File: src/rtl/store_bcd_monitor_pkg.sv
// Shared types and elaboration helpers for the store BCD monitor.
package store_mon_pkg;

   typedef enum logic [1:0] {S_IDLE, S_CONV, S_DONE} mon_state_t;

   // True when DIGITS decimal digits can hold the largest BITS-wide binary value.
   function automatic bit bcd_digits_ok(input int bits, input int digits);
      longint unsigned max_bin;
      longint unsigned lim;
      max_bin = (64'd1 << bits) - 64'd1;
      lim     = 64'd1;
      for (int i = 0; i < digits; i++) lim = lim * 64'd10;
      return lim > max_bin;
   endfunction

endpackage

File: src/rtl/store_bcd_monitor_if.sv
// Store port from the core plus the BCD/status results presented to the display side.
interface store_bcd_monitor_if #(
   parameter int DATA_WIDTH  = 32,
   parameter int ADDR_DIGITS = 4,
   parameter int VAL_DIGITS  = 4,
   parameter int CNT_W       = 16
);
   logic                     mem_write;
   logic [DATA_WIDTH-1:0]    data_addr;
   logic [DATA_WIDTH-1:0]    write_data;
   logic [4*ADDR_DIGITS-1:0] addr_bcd;
   logic [4*VAL_DIGITS-1:0]  val_bcd;
   logic                     upd_pulse;
   logic                     busy;
   logic                     pend_full;
   logic [CNT_W-1:0]         store_cnt;
   logic [CNT_W-1:0]         overrun_cnt;

   modport master (
      output mem_write, data_addr, write_data,
      input  addr_bcd, val_bcd, upd_pulse, busy, pend_full, store_cnt, overrun_cnt
   );

   modport slave (
      input  mem_write, data_addr, write_data,
      output addr_bcd, val_bcd, upd_pulse, busy, pend_full, store_cnt, overrun_cnt
   );
endinterface

File: src/rtl/store_bcd_monitor_bin2bcd.sv
// Sequential double-dabble converter: one add-3/shift per step, BITS steps per conversion.
module bin2bcd_seq #(
   parameter int BITS   = 10,
   parameter int DIGITS = 4
) (
   input  logic                clk,
   input  logic                reset,
   input  logic                load,
   input  logic [BITS-1:0]     bin,
   input  logic                step,
   output logic [4*DIGITS-1:0] bcd
);
   logic [BITS-1:0]     bin_q, bin_d;
   logic [4*DIGITS-1:0] bcd_q, bcd_d, adj;

   always_comb begin
      // NOTE: every variable gets a default before any branch, so no latch is inferred.
      adj   = bcd_q;
      bin_d = bin_q;
      bcd_d = bcd_q;
      for (int i = 0; i < DIGITS; i++) begin
         if (bcd_q[4*i +: 4] >= 4'd5) adj[4*i +: 4] = bcd_q[4*i +: 4] + 4'd3;
      end
      if (load) begin
         bin_d = bin;
         bcd_d = '0;
      end else if (step) begin
         bcd_d = {adj[4*DIGITS-2:0], bin_q[BITS-1]};
         bin_d = bin_q << 1;
      end
   end

   always_ff @(posedge clk or posedge reset) begin
      if (reset) begin
         bin_q <= '0;
         bcd_q <= '0;
      end else begin
         bin_q <= bin_d;
         bcd_q <= bcd_d;
      end
   end

   assign bcd = bcd_q;

endmodule

File: src/rtl/store_bcd_monitor.sv
// Watches core stores, converts address/value to BCD for the 7-segment decoders, buffers one store while busy.
module store_bcd_monitor
   import store_mon_pkg::*;
#(
   parameter int DATA_WIDTH  = 32,
   parameter int ADDR_BITS   = 10,
   parameter int VAL_BITS    = 10,
   parameter int ADDR_DIGITS = 4,
   parameter int VAL_DIGITS  = 4,
   parameter bit FILTER_EN   = 1'b0,
   parameter int WATCH_ADDR  = 96,
   parameter int CNT_W       = 16
) (
   input  logic                clk,
   input  logic                reset,
   store_bcd_monitor_if.slave  bus
);
   localparam int N  = (ADDR_BITS > VAL_BITS) ? ADDR_BITS : VAL_BITS;
   localparam int CW = $clog2(N + 1);

   if (!bcd_digits_ok(ADDR_BITS, ADDR_DIGITS)) begin : g_addr_digits_chk
      $error("ADDR_DIGITS too small for ADDR_BITS");
   end
   if (!bcd_digits_ok(VAL_BITS, VAL_DIGITS)) begin : g_val_digits_chk
      $error("VAL_DIGITS too small for VAL_BITS");
   end

   mon_state_t               state_q, state_d;
   logic [CW-1:0]            cnt_q, cnt_d;
   logic                     pend_full_q, pend_full_d;
   logic [N-1:0]             pend_addr_q, pend_addr_d, pend_val_q, pend_val_d;
   logic [4*ADDR_DIGITS-1:0] addr_bcd_q, eng_addr_bcd;
   logic [4*VAL_DIGITS-1:0]  val_bcd_q, eng_val_bcd;
   logic                     upd_q;
   logic [CNT_W-1:0]         store_cnt_q, store_cnt_d, overrun_cnt_q, overrun_cnt_d;

   logic         acc, addr_match, eng_load, eng_step, out_we, consume, overrun_inc;
   logic [N-1:0] cap_addr, cap_val, ld_addr, ld_val;

   assign addr_match = bus.data_addr[ADDR_BITS-1:0] == ADDR_BITS'(WATCH_ADDR);
   assign acc        = bus.mem_write && (!FILTER_EN || addr_match);
   assign cap_addr   = N'(bus.data_addr[ADDR_BITS-1:0]);
   assign cap_val    = N'(bus.write_data[VAL_BITS-1:0]);

   always_comb begin
      state_d     = state_q;
      cnt_d       = cnt_q;
      eng_load    = 1'b0;
      eng_step    = 1'b0;
      out_we      = 1'b0;
      consume     = 1'b0;
      ld_addr     = cap_addr;
      ld_val      = cap_val;
      unique case (state_q)
         S_IDLE: if (acc) begin
            eng_load = 1'b1;
            cnt_d    = '0;
            state_d  = S_CONV;
         end
         S_CONV: begin
            eng_step = 1'b1;
            cnt_d    = cnt_q + 1'b1;
            if (cnt_q == CW'(N - 1)) state_d = S_DONE;
         end
         S_DONE: begin
            out_we = 1'b1;
            if (pend_full_q) begin
               consume  = 1'b1;
               eng_load = 1'b1;
               ld_addr  = pend_addr_q;
               ld_val   = pend_val_q;
               cnt_d    = '0;
               state_d  = S_CONV;
            end else begin
               state_d = S_IDLE;
            end
         end
         default: state_d = S_IDLE;
      endcase

      // A store arriving while the engines are busy always wins the pending slot.
      pend_full_d = pend_full_q;
      pend_addr_d = pend_addr_q;
      pend_val_d  = pend_val_q;
      overrun_inc = 1'b0;
      if (acc && state_q != S_IDLE) begin
         pend_full_d = 1'b1;
         pend_addr_d = cap_addr;
         pend_val_d  = cap_val;
         overrun_inc = pend_full_q && !consume;
      end else if (consume) begin
         pend_full_d = 1'b0;
      end

      store_cnt_d   = (acc && store_cnt_q != '1) ? store_cnt_q + 1'b1 : store_cnt_q;
      overrun_cnt_d = (overrun_inc && overrun_cnt_q != '1) ? overrun_cnt_q + 1'b1 : overrun_cnt_q;
   end

   bin2bcd_seq #(.BITS(N), .DIGITS(ADDR_DIGITS)) u_addr_conv (
      .clk(clk), .reset(reset), .load(eng_load), .bin(ld_addr), .step(eng_step), .bcd(eng_addr_bcd)
   );

   bin2bcd_seq #(.BITS(N), .DIGITS(VAL_DIGITS)) u_val_conv (
      .clk(clk), .reset(reset), .load(eng_load), .bin(ld_val), .step(eng_step), .bcd(eng_val_bcd)
   );

   always_ff @(posedge clk or posedge reset) begin
      if (reset) begin
         // NOTE: non-blocking assignments throughout, and the pending buffer is cleared like any other state.
         state_q       <= S_IDLE;
         cnt_q         <= '0;
         pend_full_q   <= 1'b0;
         pend_addr_q   <= '0;
         pend_val_q    <= '0;
         addr_bcd_q    <= '0;
         val_bcd_q     <= '0;
         upd_q         <= 1'b0;
         store_cnt_q   <= '0;
         overrun_cnt_q <= '0;
      end else begin
         state_q       <= state_d;
         cnt_q         <= cnt_d;
         pend_full_q   <= pend_full_d;
         pend_addr_q   <= pend_addr_d;
         pend_val_q    <= pend_val_d;
         upd_q         <= out_we;
         store_cnt_q   <= store_cnt_d;
         overrun_cnt_q <= overrun_cnt_d;
         if (out_we) begin
            addr_bcd_q <= eng_addr_bcd;
            val_bcd_q  <= eng_val_bcd;
         end
      end
   end

   assign bus.addr_bcd    = addr_bcd_q;
   assign bus.val_bcd     = val_bcd_q;
   assign bus.upd_pulse   = upd_q;
   assign bus.busy        = state_q != S_IDLE;
   assign bus.pend_full   = pend_full_q;
   assign bus.store_cnt   = store_cnt_q;
   assign bus.overrun_cnt = overrun_cnt_q;

endmodule

File: src/flat_wrapper.sv
// flat-port wrapper written by rule: the top's interface ports become plain ports
module store_bcd_monitor_flat import store_mon_pkg::*;
#(
   parameter int DATA_WIDTH  = 32,
   parameter int ADDR_BITS   = 10,
   parameter int VAL_BITS    = 10,
   parameter int ADDR_DIGITS = 4,
   parameter int VAL_DIGITS  = 4,
   parameter bit FILTER_EN   = 1'b0,
   parameter int WATCH_ADDR  = 96,
   parameter int CNT_W       = 16
)
  (clk, reset, bus_mem_write, bus_data_addr, bus_write_data, bus_addr_bcd, bus_val_bcd, bus_upd_pulse, bus_busy, bus_pend_full, bus_store_cnt, bus_overrun_cnt);
  store_bcd_monitor_if #(.DATA_WIDTH(DATA_WIDTH), .ADDR_DIGITS(ADDR_DIGITS), .VAL_DIGITS(VAL_DIGITS), .CNT_W(CNT_W)) bus_i ();
  input  logic clk;
  input  logic reset;
  input wire logic [$bits(bus_i.mem_write)-1:0] bus_mem_write;
  input wire logic [$bits(bus_i.data_addr)-1:0] bus_data_addr;
  input wire logic [$bits(bus_i.write_data)-1:0] bus_write_data;
  output wire logic [$bits(bus_i.addr_bcd)-1:0] bus_addr_bcd;
  output wire logic [$bits(bus_i.val_bcd)-1:0] bus_val_bcd;
  output wire logic [$bits(bus_i.upd_pulse)-1:0] bus_upd_pulse;
  output wire logic [$bits(bus_i.busy)-1:0] bus_busy;
  output wire logic [$bits(bus_i.pend_full)-1:0] bus_pend_full;
  output wire logic [$bits(bus_i.store_cnt)-1:0] bus_store_cnt;
  output wire logic [$bits(bus_i.overrun_cnt)-1:0] bus_overrun_cnt;
  assign bus_i.mem_write = bus_mem_write;
  assign bus_i.data_addr = bus_data_addr;
  assign bus_i.write_data = bus_write_data;
  assign bus_addr_bcd = bus_i.addr_bcd;
  assign bus_val_bcd = bus_i.val_bcd;
  assign bus_upd_pulse = bus_i.upd_pulse;
  assign bus_busy = bus_i.busy;
  assign bus_pend_full = bus_i.pend_full;
  assign bus_store_cnt = bus_i.store_cnt;
  assign bus_overrun_cnt = bus_i.overrun_cnt;
  store_bcd_monitor #(.DATA_WIDTH(DATA_WIDTH), .ADDR_BITS(ADDR_BITS), .VAL_BITS(VAL_BITS), .ADDR_DIGITS(ADDR_DIGITS), .VAL_DIGITS(VAL_DIGITS), .FILTER_EN(FILTER_EN), .WATCH_ADDR(WATCH_ADDR), .CNT_W(CNT_W)) u_core (.clk(clk), .reset(reset), .bus(bus_i));
endmodule
File: config.mk
export PLATFORM = ihp-sg13g2
export DESIGN_NAME = store_bcd_monitor_flat
export DESIGN_NICKNAME = d
export VERILOG_FILES = /design/src/rtl/store_bcd_monitor_pkg.sv /design/src/rtl/store_bcd_monitor_if.sv /design/src/rtl/store_bcd_monitor_bin2bcd.sv /design/src/rtl/store_bcd_monitor.sv /design/src/flat_wrapper.sv
export SDC_FILE = /design/constraint.sdc
export NUM_CORES = 1
export LEC_CHECK = 0
export BUFFER_PORTS_ARGS = -buffer_cell sg13g2_buf_2
export CAP_MARGIN = 20
export CORE_MARGIN = 20
export CORE_UTILIZATION = 55
export DETAILED_ROUTE_END_ITERATION = 8
export PLACE_DENSITY = 0.89
export SYNTH_ARGS = -nofsm -noshare
export SYNTH_HDL_FRONTEND = slang
export SYNTH_SLANG_ARGS = --single-unit
File: constraint.sdc
create_clock -name clk -period 3.7 [get_ports clk]
set_clock_uncertainty 0.05 [all_clocks]
set_input_delay 0.74 -clock clk [delete_from_list [all_inputs] [get_ports clk]]
set_output_delay 0.74 -clock clk [all_outputs]
set_load 0.03 [all_outputs]
==> results of run 1 <==
==> flip-flops by register name, summed over array words and instances (netlist names), 10 cells and up <==
register                  count
u_core.u_addr_conv.bcd       16
u_core.u_addr_conv.bin_q     10
u_core.bus.overrun_cnt       16
u_core.pend_val_q            10
u_core.u_val_conv.bcd        16
u_core.u_val_conv.bin_q      10
u_core.bus.val_bcd           16
u_core.bus.store_cnt         16
u_core.bus.addr_bcd          16
u_core.pend_addr_q           10
==> stage by stage <==
| stage | utilization | power (mW) |
|---|---|---|
| final | 0.683 | 6.29 |
| after global routing | 0.683 | 6.55 |
| after CTS | 0.683 | 6.30 |
| after detailed placement | 0.608 | 4.43 |
| after global placement | 0.608 | 4.32 |
| after floorplan | - | 4.02 |
==> power breakdown <==
| part | switching [mW] | internal (mW) | total [mW] |
|---|---|---|---|
| Clock | 0.562 | 1.29 | 1.86 |
| Combinational | 0.748 | 0.518 | 1.27 |
| Sequential | 0.300 | 2.86 | 3.16 |
==> metal layers <==
layer	global-route usage	part of all wire	routed length [um]	vias up
Metal1	-	-	-	2588
Metal2	0.228	0.58	12400	2334
Metal3	0.114	0.39	8450	114
Metal4	0.000880	0.029	632	2
Metal5	0	0.000093	2	-
==> final cells by class <==
type	count	area [sq um]
sequential	144	7050
fill	927	6720
multi-input combinational	414	4500
clock buffer	49	1500
timing repair buffer	143	1200
inverter	19	105
clock inverter	16	87.1
==> cells by family (layout without fill, tap and decap cells) <==
family,count (synthesis),after routing
and+or+nand+nor,210,210
DFF,144,144
buffers and inverters,65,227
muxes,76,76
AOI/OAI and AO/OA,110,110
xor gates and xnor gates,18,18
==> worst max-delay path, stage by stage (launching register included) <==
cell and delay [ns]:
dfrbpq_1 0.26, buf_1 0.20, or2_1 0.13, buf_2 0.12
==> cells in the final DEF (no fill, tap or decap) <==
cell type,instances
dfrbpq_1,144
buf_2,89
mux2_1,76
nand2_1,70
buf_1,54
o21ai_1,48
nor2_1,40
inv_1,34
buf_8,33
a21oi_1,30
nand3_1,29
a22oi_1,26
buf_16,16
nor3_1,15
or2_1,11
and2_1,10
xnor2_1,9
xor2_1,9
nand4_1,8
nor2b_1,7
nand2b_1,6
a21o_1,6
and4_1,4
nor4_1,3
and3_1,3
nor4_2,2
nand3b_1,1
inv_2,1
nor3_2,1
==> how the worst min path moves through the flow <==
stage / from / to / slack (ns) / cells after the start
global route: u_core.u_val_conv.bin_q[9] / u_core.u_val_conv.bcd[0] / 0.24 / 2
CTS: u_core.bus.val_bcd[15] / u_core.bus.val_bcd[15] / 0.24 / 2
global placement: u_core.bus.val_bcd[15] / u_core.bus.val_bcd[15] / 0.22 / 2
finish: u_core.bus.addr_bcd[15] / u_core.bus.addr_bcd[15] / 0.24 / 2
floorplan: u_core.u_addr_conv.bin_q[0] / u_core.u_addr_conv.bin_q[0] / 0.22 / 2
detailed placement: u_core.bus.val_bcd[15] / u_core.bus.val_bcd[15] / 0.23 / 2
==> impl_metrics.py, run 1 <==
metrics = {
    "synth": {
        "synth_top_area_share": 0.587,
        "synth_compound_area_frac": 0.0887,
        "synthSimpleGateAreaFrac": 0.149,
        "synth.mux.area_fraction": 0.115,
        "synth_area_sq_um": 12000,
        "synth_ff_type": "dfrbpq_1",
        "ys_types": 28,
        "synthCells": 623,
        "yosys_warnings": 1,
        "synth_seq_area_share": 0.587,
        "ys_top_cells_by_count": "144 x dfrbpq_1, 76 x mux2_1, 70 x nand2_1",
        "yosysMostFrequentCell": "dfrbpq_1",
        "synth.net_count": 690,
        "ys_seq_elements": 144,
        "synth_comb_area_leader": "simple AND/OR/NAND/NOR gates",
        "synth.area.top_cells": "dfrbpq_1 59%, mux2_1 11%, nand2_1 4.2%",
        "synth.avg_cell_area_sq_um": 19.3,
        "synth_largest_area_cell": "dfrbpq_1",
        "synthXorXnorAreaFrac": 0.0217,
    },
    "timing": {
        "fmax_ghz": 0.533,
        "setup_viol": 0,
        "timing.slew.headroom": 0.832,
        "drv_slew": 0,
        "hold_ws_ns": 0.236,
        "rsz0062_at_grt": "false",
        "finalCritPeriodShare": 0.507,
        "fin_ws_ns": 1.82,
        "min_period_ns": 1.88,
        "drv_fanout": 1,
        "setup_tns_ns": 0,
        "finalHoldViolCount": 0,
        "tightest_slew_ns": 0.422,
    },
    "clocking": {
        "cts_sinks": 144,
        "post_cts_resized": 0,
        "cts_buffers": 49,
        "cts.path.max_buffers": 3,
        "clock_latency_ns": 0.38,
        "path_clk_slew_ns": 0.03,
        "cts_tree": "done",
        "postCtsHoldBufs": 0,
        "htreeDepth": 5,
        "cts_root_buffer": "buf_8",
        "cts_setup_buffers": 0,
    },
    "setup_path": {
        "worst_r2r_endpoint": "u_core.u_addr_conv.bcd[7]",
        "critPathKind": "flip-flop to output port",
        "path_max_fanout": 8,
        "crit_path_start_kind": "flip-flop",
        "cp-startpoint": "u_core.state_q[0]",
        "rr_startpoint": "u_core.state_q[1]",
        "reg2reg_depth": 9,
        "r2r_slack_ns": 2.04,
        "crit_path_end_kind": "output port",
        "critPathArrivalTime_ns": 1.09,
        "critPathRequiredTime_ns": 2.91,
        "crit_path_end": "bus_busy",
    },
    "global_route": {
        "antenna_found_initial": 0,
        "grt_start_max_net_pins": 17,
        "overflow": 0,
        "first_global_vias": 5112,
        "grt_pass1_wl_um": 34000,
        "grt_usage": 0.0821,
    },
    "die": {
        "die_y_um": 188,
        "placementRows": 38,
        "tapCellCount": 0,
        "die_w_um": 188,
        "die_area_sq_um": 35300,
        "core_region_area_sq_um": 21200,
        "io_pins": 134,
        "initial_utilization": 0.568,
    },
    "pwr": {
        "leakage_nw": 535,
        "p_per_area_nw_per_um2": 435,
        "ir_drop_v": 0.00737,
    },
    "finish": {
        "n_antenna_cell": 0,
        "post-route-cell-area_sq_um": 14500,
        "final_cells": 785,
        "finalNetCount": 838,
        "drive_gt1_frac": 0.181,
        "areaGrowthSynthToFinish_pct": 20.2,
    },
    "place": {
        "dp_hpwl_um": 15300,
        "io_buffers": 89,
        "placed_area_sq_um": 12900,
        "numPlacedInstances": 720,
        "gp_congestion": 0.514,
        "dpl_worst_slack_ns": 1.55,
    },
    "route": {
        "routed_wl_um": 21500,
        "drt-initial-drc-count": 370,
        "drc_errors": 0,
        "drt-pass1-iter-count": 4,
        "vias_per_cell": 6.42,
        "vias": 5038,
        "final_antenna_net_count": 0,
        "wire_per_inst_um": 27.4,
    },
    "job": {
        "drv_cap": 0,
    },
    "status": {
        "violations": "max-fanout violations",
        "status": "finished, violations left",
    },
    "worst_hold_path": {
        "hold_path_class": "flip-flop to flip-flop",
    },
}
Note: power is estimated with default switching activity, not from simulation.
==> inputs of run 2 (changes only) <==
--- a/config.mk
+++ b/config.mk
@@ -5,6 +5,7 @@
 export SDC_FILE = /design/constraint.sdc
 export NUM_CORES = 1
 export LEC_CHECK = 0
+export ABC_AREA = 1
 export BUFFER_PORTS_ARGS = -buffer_cell sg13g2_buf_2
 export CAP_MARGIN = 20
 export CORE_MARGIN = 20
==> constraint.sdc (replaced) <==
create_clock -name clk -period 1.95 [get_ports clk]
set_clock_uncertainty 0.05 [all_clocks]
set_input_delay 0.39 -clock clk [delete_from_list [all_inputs] [get_ports clk]]
set_output_delay 0.39 -clock clk [all_outputs]
set_load 0.03 [all_outputs]
==> run 2 against run 1 <==
Net effect: the flow still finishes with violations (max-fanout violations); routed wire length is 5.9% higher; global-route usage grew 0.24 points; clock power up 88%; largest power group unchanged.
==> impl_metrics.py, run 2 <==
metrics = {
    "clocking": {
        "clock_latency_ns": 0.37,
        "cts_root_buffer": "buf_8",
        "cts_buffers": 49,
        "cts.path.max_buffers": 3,
        "cts_sinks": 144,
        "cts_tree": "done",
        "postCtsHoldBufs": 0,
        "cts_setup_buffers": 0,
        "htreeDepth": 5,
        "path_clk_slew_ns": 0.02,
        "post_cts_resized": 0,
    },
    "setup_path": {
        "r2r_slack_ns": 0.17,
        "crit_path_start_kind": "flip-flop",
        "crit_path_end": "u_core.bus.overrun_cnt[3]",
        "rr_startpoint": "u_core.bus.overrun_cnt[0]",
        "critPathKind": "flip-flop to flip-flop",
        "path_max_fanout": 6,
        "cp-startpoint": "u_core.bus.overrun_cnt[0]",
        "crit_path_end_kind": "flip-flop",
        "reg2reg_depth": 12,
        "critPathArrivalTime_ns": 1.98,
        "critPathRequiredTime_ns": 2.14,
        "worst_r2r_endpoint": "u_core.bus.overrun_cnt[3]",
    },
    "finish": {
        "areaGrowthSynthToFinish_pct": 22.6,
        "fill_cells": 921,
        "n_antenna_cell": 0,
        "final_cell_mix": "144 x dfrbpq_1, 126 x nand2_1, 99 x inv_1",
        "final_common_cell": "dfrbpq_1",
        "drive_gt1_frac": 0.160,
        "fin_util": 0.704,
        "finalNetCount": 1029,
    },
    "timing": {
        "drv_slew": 0,
        "fmax_ghz": 0.561,
        "finalCritPeriodShare": 0.914,
        "setup_viol": 0,
        "setup_tns_ns": 0,
        "drv_fanout": 1,
        "timing.slew.headroom": 0.897,
        "tightest_slew_ns": 0.258,
        "min_period_ns": 1.78,
        "finalHoldViolCount": 0,
    },
    "synth": {
        "synth_largest_area_cell": "dfrbpq_1",
        "synth_area_sq_um": 12300,
        "ys_seq_elements": 144,
        "synth_top_area_share": 0.575,
        "yosys_warnings": 1,
        "ys_top_cells_by_count": "144 x dfrbpq_1, 126 x nand2_1, 96 x nor2_1",
        "synth_seq_area_share": 0.575,
        "ys_types": 24,
        "synth_ff_type": "dfrbpq_1",
        "synth.avg_cell_area_sq_um": 16.0,
        "synthCells": 769,
        "yosysMostFrequentCell": "dfrbpq_1",
        "synth.net_count": 836,
        "synth.area.top_cells": "dfrbpq_1 57%, nand2_1 7.5%, nor2_1 5.7%",
    },
    "place": {
        "io_buffers": 89,
        "gp_congestion": 0.506,
        "dp_hpwl_um": 16400,
    },
    "global_route": {
        "grt_pass1_wl_um": 36000,
        "grt_start_max_net_pins": 17,
        "antenna_found_initial": 0,
        "first_global_vias": 5677,
        "overflow": 0,
        "grt_usage": 0.0844,
    },
    "die": {
        "core_region_area_sq_um": 21400,
        "die_y_um": 189,
        "die_w_um": 189,
        "io_pins": 134,
        "initial_utilization": 0.574,
        "placementRows": 38,
        "tapCellCount": 0,
        "die_area_sq_um": 35900,
    },
    "worst_hold_path": {
        "hold_path_class": "primary input to flip-flop",
    },
    "route": {
        "wl_metal2_um": 12100,
        "drc_errors": 0,
        "drt-initial-drc-count": 407,
        "routed_wl_um": 22800,
        "final_antenna_net_count": 0,
        "metal3_length_um": 9880,
        "wire_per_inst_um": 23.3,
        "drt-pass1-iter-count": 5,
        "vias_per_cell": 5.95,
        "vias": 5804,
        "wl_metal4_um": 769,
    },
    "pwr": {
        "p_per_area_nw_per_um2": 804,
        "ir_drop_v": 0.00755,
        "leakage_nw": 515,
    },
    "job": {
        "drv_cap": 0,
    },
    "status": {
        "violations": "max-fanout violations",
        "status": "finished, violations left",
    },
}
run 2: cell types whose count changed in the layout (fill, tap and decap cells not counted), sizes merged, moves of 13 or more:
cell and change:
mux2 -71, inv +65, nand2 +59, nor2 +56, a21oi +44, buf +34, nand3 +28, o21ai +27
a22oi -13
run 2: metrics by stage:
stage / cell area (sq um) / hold WS [ns] / setup slack (ns) / power (mW) / std cells
5_1_grt: 15000 / 0.144 / -0.0163 / 12.6 / 976
3_3_place_gp: 13400 / 0.227 / 0.160 / 8.43 / 906
6_report: 15000 / 0.158 / 0.168 / 12.1 / 976
4_1_cts: 15000 / 0.140 / 0.100 / 12.1 / 971
2_1_floorplan: 12300 / 0.218 / 0.0479 / 7.68 / 769
3_5_place_dp: 13400 / 0.232 / 0.0983 / 8.57 / 906
run 2: metal layers:
layer / vias up / part of all wire / GRT usage
Metal5: - / 0.0011 / 0
Metal4: 4 / 0.034 / 0.00186
Metal3: 149 / 0.43 / 0.132
Metal2: 2612 / 0.53 / 0.213
Metal1: 3039 / - / -
run 2: cell families (layout without fill, tap and decap cells):
logic type / Yosys count / after routing / synth area share
buffers and inverters: 119 / 326 / 0.0621
and+or+nand+nor: 307 / 307 / 0.199
AOI/OAI and AO/OA: 179 / 179 / 0.139
DFF: 144 / 144 / 0.575
muxes: 5 / 5 / 0.00739
xor gates and xnor gates: 15 / 15 / 0.0177
run 2: final cells by class:
cell class	count	area, sq um	area share
clock buffers	49	1500	0.100
flip-flops and latches	144	7050	0.469
repair buffers	177	1480	0.0984
inverters	84	459	0.0305
clock inverters	16	87.1	0.00579
multi-input cells	506	4460	0.296
run 2: worst min-delay path by stage:
stage | end | cells after the start | slack, ns | start
floorplan | u_core.u_val_conv.bin_q[6] | 2 | 0.22 | u_core.u_val_conv.bin_q[6]
global placement | u_core.u_addr_conv.bin_q[7] | 2 | 0.23 | u_core.u_addr_conv.bin_q[7]
detailed placement | u_core.u_addr_conv.bin_q[4] | 2 | 0.23 | u_core.u_addr_conv.bin_q[4]
CTS | u_core.pend_val_q[9] | 3 | 0.14 | bus_write_data[9]
global route | u_core.pend_val_q[9] | 3 | 0.14 | bus_write_data[9]
finish | u_core.pend_addr_q[9] | 3 | 0.16 | bus_data_addr[9]
run 2: report_power, final:
group	total, mW	switching, mW	internal [mW]
Combinational	2.63	1.69	0.942
Clock	3.50	1.05	2.45
Sequential	5.96	0.463	5.50
Total	12.1	3.20	8.89
run 2: worst max-delay path: stages (launching register included):
cell      delay [ns]
dfrbpq_1        0.22
nand2_1         0.12
nor3_2          0.10
nand4_1         0.15
nor3_2          0.12
nand4_1         0.22
nor3_2          0.15
nand3_1         0.15
buf_4           0.12
buf_1           0.12
nand2_1         0.05
nand2_1         0.05
nand2_1         0.03
==> inputs of run 3 (changes only) <==
--- a/config.mk
+++ b/config.mk
@@ -9,9 +9,10 @@
 export BUFFER_PORTS_ARGS = -buffer_cell sg13g2_buf_2
 export CAP_MARGIN = 20
 export CORE_MARGIN = 20
-export CORE_UTILIZATION = 55
+export CORE_UTILIZATION = 56
+export CTS_CLUSTER_DIAMETER = 120
 export DETAILED_ROUTE_END_ITERATION = 8
-export PLACE_DENSITY = 0.89
+export PLACE_DENSITY = 0.9
 export SYNTH_ARGS = -nofsm -noshare
 export SYNTH_HDL_FRONTEND = slang
 export SYNTH_SLANG_ARGS = --single-unit
==> run 3 against run 2 <==
Net effect: the flow still finishes with violations (max-fanout violations); largest cell class unchanged; sequential power about the same; sequential share of layout area decreased by 0.056 points; hold slack got worse by 0.0056 ns; highest routed layer unchanged; clock-buffer cell count unchanged; clock power about the same; non-clock buffer count increased by 4.
==> impl_metrics.py, run 3 (synthesis gave the netlist of run 2 again) <==
metrics = {
    "pwr": {
        "leakage_nw": 506,
        "ir_drop_v": 0.00966,
        "p_per_area_nw_per_um2": 807,
        "power_mw": 12.1,
    },
    "timing": {
        "drv_fanout": 1,
        "timing.slew.headroom": 0.907,
        "tightest_slew_ns": 0.233,
        "setup_viol": 0,
        "finalHoldViolCount": 0,
        "drv_slew": 0,
        "finalCritPeriodShare": 0.982,
        "min_period_ns": 1.92,
        "fin_ws_ns": 0.0348,
        "fmax_ghz": 0.522,
    },
    "setup_path": {
        "crit_path_end_kind": "flip-flop",
        "crit_chain": "nand2_1 > nor3_2 > nand4_1 > nor3_2 > nand4_1 > nor3_2 > nand3_1 > buf_2 > buf_1 > nand2_1 > nand2_1 > nand2_1",
        "crit_path_start_kind": "flip-flop",
        "critPathKind": "flip-flop to flip-flop",
        "critPathRequiredTime_ns": 2.15,
        "path_max_fanout": 7,
        "crit_top_cell": "nand2_1",
        "slowest_delay_ns": 0.23,
        "critPathArrivalTime_ns": 2.11,
        "critPathSlowestCell": "dfrbpq_1",
    },
    "die": {
        "placementRows": 38,
        "die_area_sq_um": 35400,
        "initial_utilization": 0.578,
        "die_w_um": 188,
        "io_pins": 134,
        "core_region_area_sq_um": 21200,
        "die_y_um": 188,
        "tapCellCount": 0,
    },
    "finish": {
        "drive_gt1_frac": 0.156,
        "final_cell_mix": "144 x dfrbpq_1, 126 x nand2_1, 99 x inv_1",
        "finalNetCount": 1033,
        "post-route-cell-area_sq_um": 15100,
        "areaGrowthSynthToFinish_pct": 22.7,
        "final_common_cell": "dfrbpq_1",
        "n_antenna_cell": 0,
    },
    "route": {
        "routed_wl_um": 23600,
        "drc_errors": 0,
        "final_antenna_net_count": 0,
        "drt-initial-drc-count": 399,
        "drt-pass1-iter-count": 4,
        "vias_per_cell": 6.04,
        "vias": 5920,
        "wire_per_inst_um": 24.0,
    },
    "status": {
        "violations": "max-fanout violations",
        "status": "finished, violations left",
    },
    "clocking": {
        "htreeDepth": 5,
        "cts_sinks": 144,
        "cts.path.max_buffers": 3,
        "clock_latency_ns": 0.37,
        "path_clk_slew_ns": 0.03,
        "cts_tree": "done",
        "cts_root_buffer": "buf_8",
        "cts_buffers": 49,
    },
    "place": {
        "gp_congestion": 0.542,
        "placed_area_sq_um": 13400,
        "dpl_worst_slack_ns": 0.0935,
        "io_buffers": 89,
        "dp_hpwl_um": 16200,
    },
    "worst_hold_path": {
        "hold_path_class": "primary input to flip-flop",
    },
    "job": {
        "drv_cap": 0,
    },
    "global_route": {
        "antenna_found_initial": 0,
        "grt_pass1_wl_um": 37000,
        "grt_usage": 0.0882,
        "first_global_vias": 5702,
        "overflow": 0,
        "grt_start_max_net_pins": 17,
    },
}
==> run 3: changes by cell type in the layout (fill, tap and decap cells not counted) <==
cell / delta
buf_1: +7
buf_2: -2
buf_4: -1
==> run 3: worst max-delay path: cells and delay by family (launching register included) <==
| kind | cells | cell delay (ns) |
|---|---|---|
| and+or+nand+nor | 10 | 1.23 |
| DFF | 1 | 0.23 |
| buffers and inverters | 2 | 0.28 |
==> run 3: what timing repair did <==
action / CTS / global route
setup buffers: 0 / 7
resized for setup: 0 / 2
endpoints found under the setup margin: 0 / 20
hold buffers: 0 / 0
==> run 3: per-stage QoR <==
| step | TNS, ns | cells | utilization | hold slack [ns] |
|---|---|---|---|---|
| final | 0 | 980 | 0.709 | 0.152 |
| after global routing | -0.394 | 980 | 0.709 | 0.139 |
| after CTS | 0 | 973 | 0.707 | 0.140 |
| after detailed placement | 0 | 908 | 0.632 | 0.232 |
| after global placement | 0 | 908 | 0.632 | 0.227 |
| after floorplan | 0 | 769 | - | 0.218 |
==> run 3: layout make-up <==
type | instances | area [sq um]
clock inverter | 16 | 87.1
fill | 916 | 6180
inverter | 84 | 459
timing repair buffer | 181 | 1500
sequential | 144 | 7050
multi-input combinational | 506 | 4460
clock buffer | 49 | 1500
==> run 3: path summary, 6_finish.rpt <==
kind                                       startpoint  depth (start not counted)  slack, ns                          to
max in group asynchronous                       reset                          4       1.04     u_core.bus.addr_bcd[15]
min in group asynchronous                       reset                          2       0.26  u_core.u_val_conv.bin_q[9]
max reg2reg                 u_core.bus.overrun_cnt[0]                         12       0.03   u_core.bus.overrun_cnt[2]
max                         u_core.bus.overrun_cnt[0]                         12       0.03   u_core.bus.overrun_cnt[2]
min reg2reg                u_core.u_val_conv.bin_q[5]                          2       0.24  u_core.u_val_conv.bin_q[5]
min                                 bus_write_data[3]                          3       0.15        u_core.pend_val_q[3]
==> run 3: where the power goes <==
part / internal (mW) / switching (mW)
registers: 5.50 / 0.465
clock network: 2.45 / 1.08
logic: 0.940 / 1.71
==> run 3: routing by layer <==
layer	up-vias	global-route usage	wire length [um]
Metal1	3054	-	-
Metal2	2659	0.238	12900
Metal3	205	0.127	9610
Metal4	2	0.00138	1060
Metal5	-	0	25
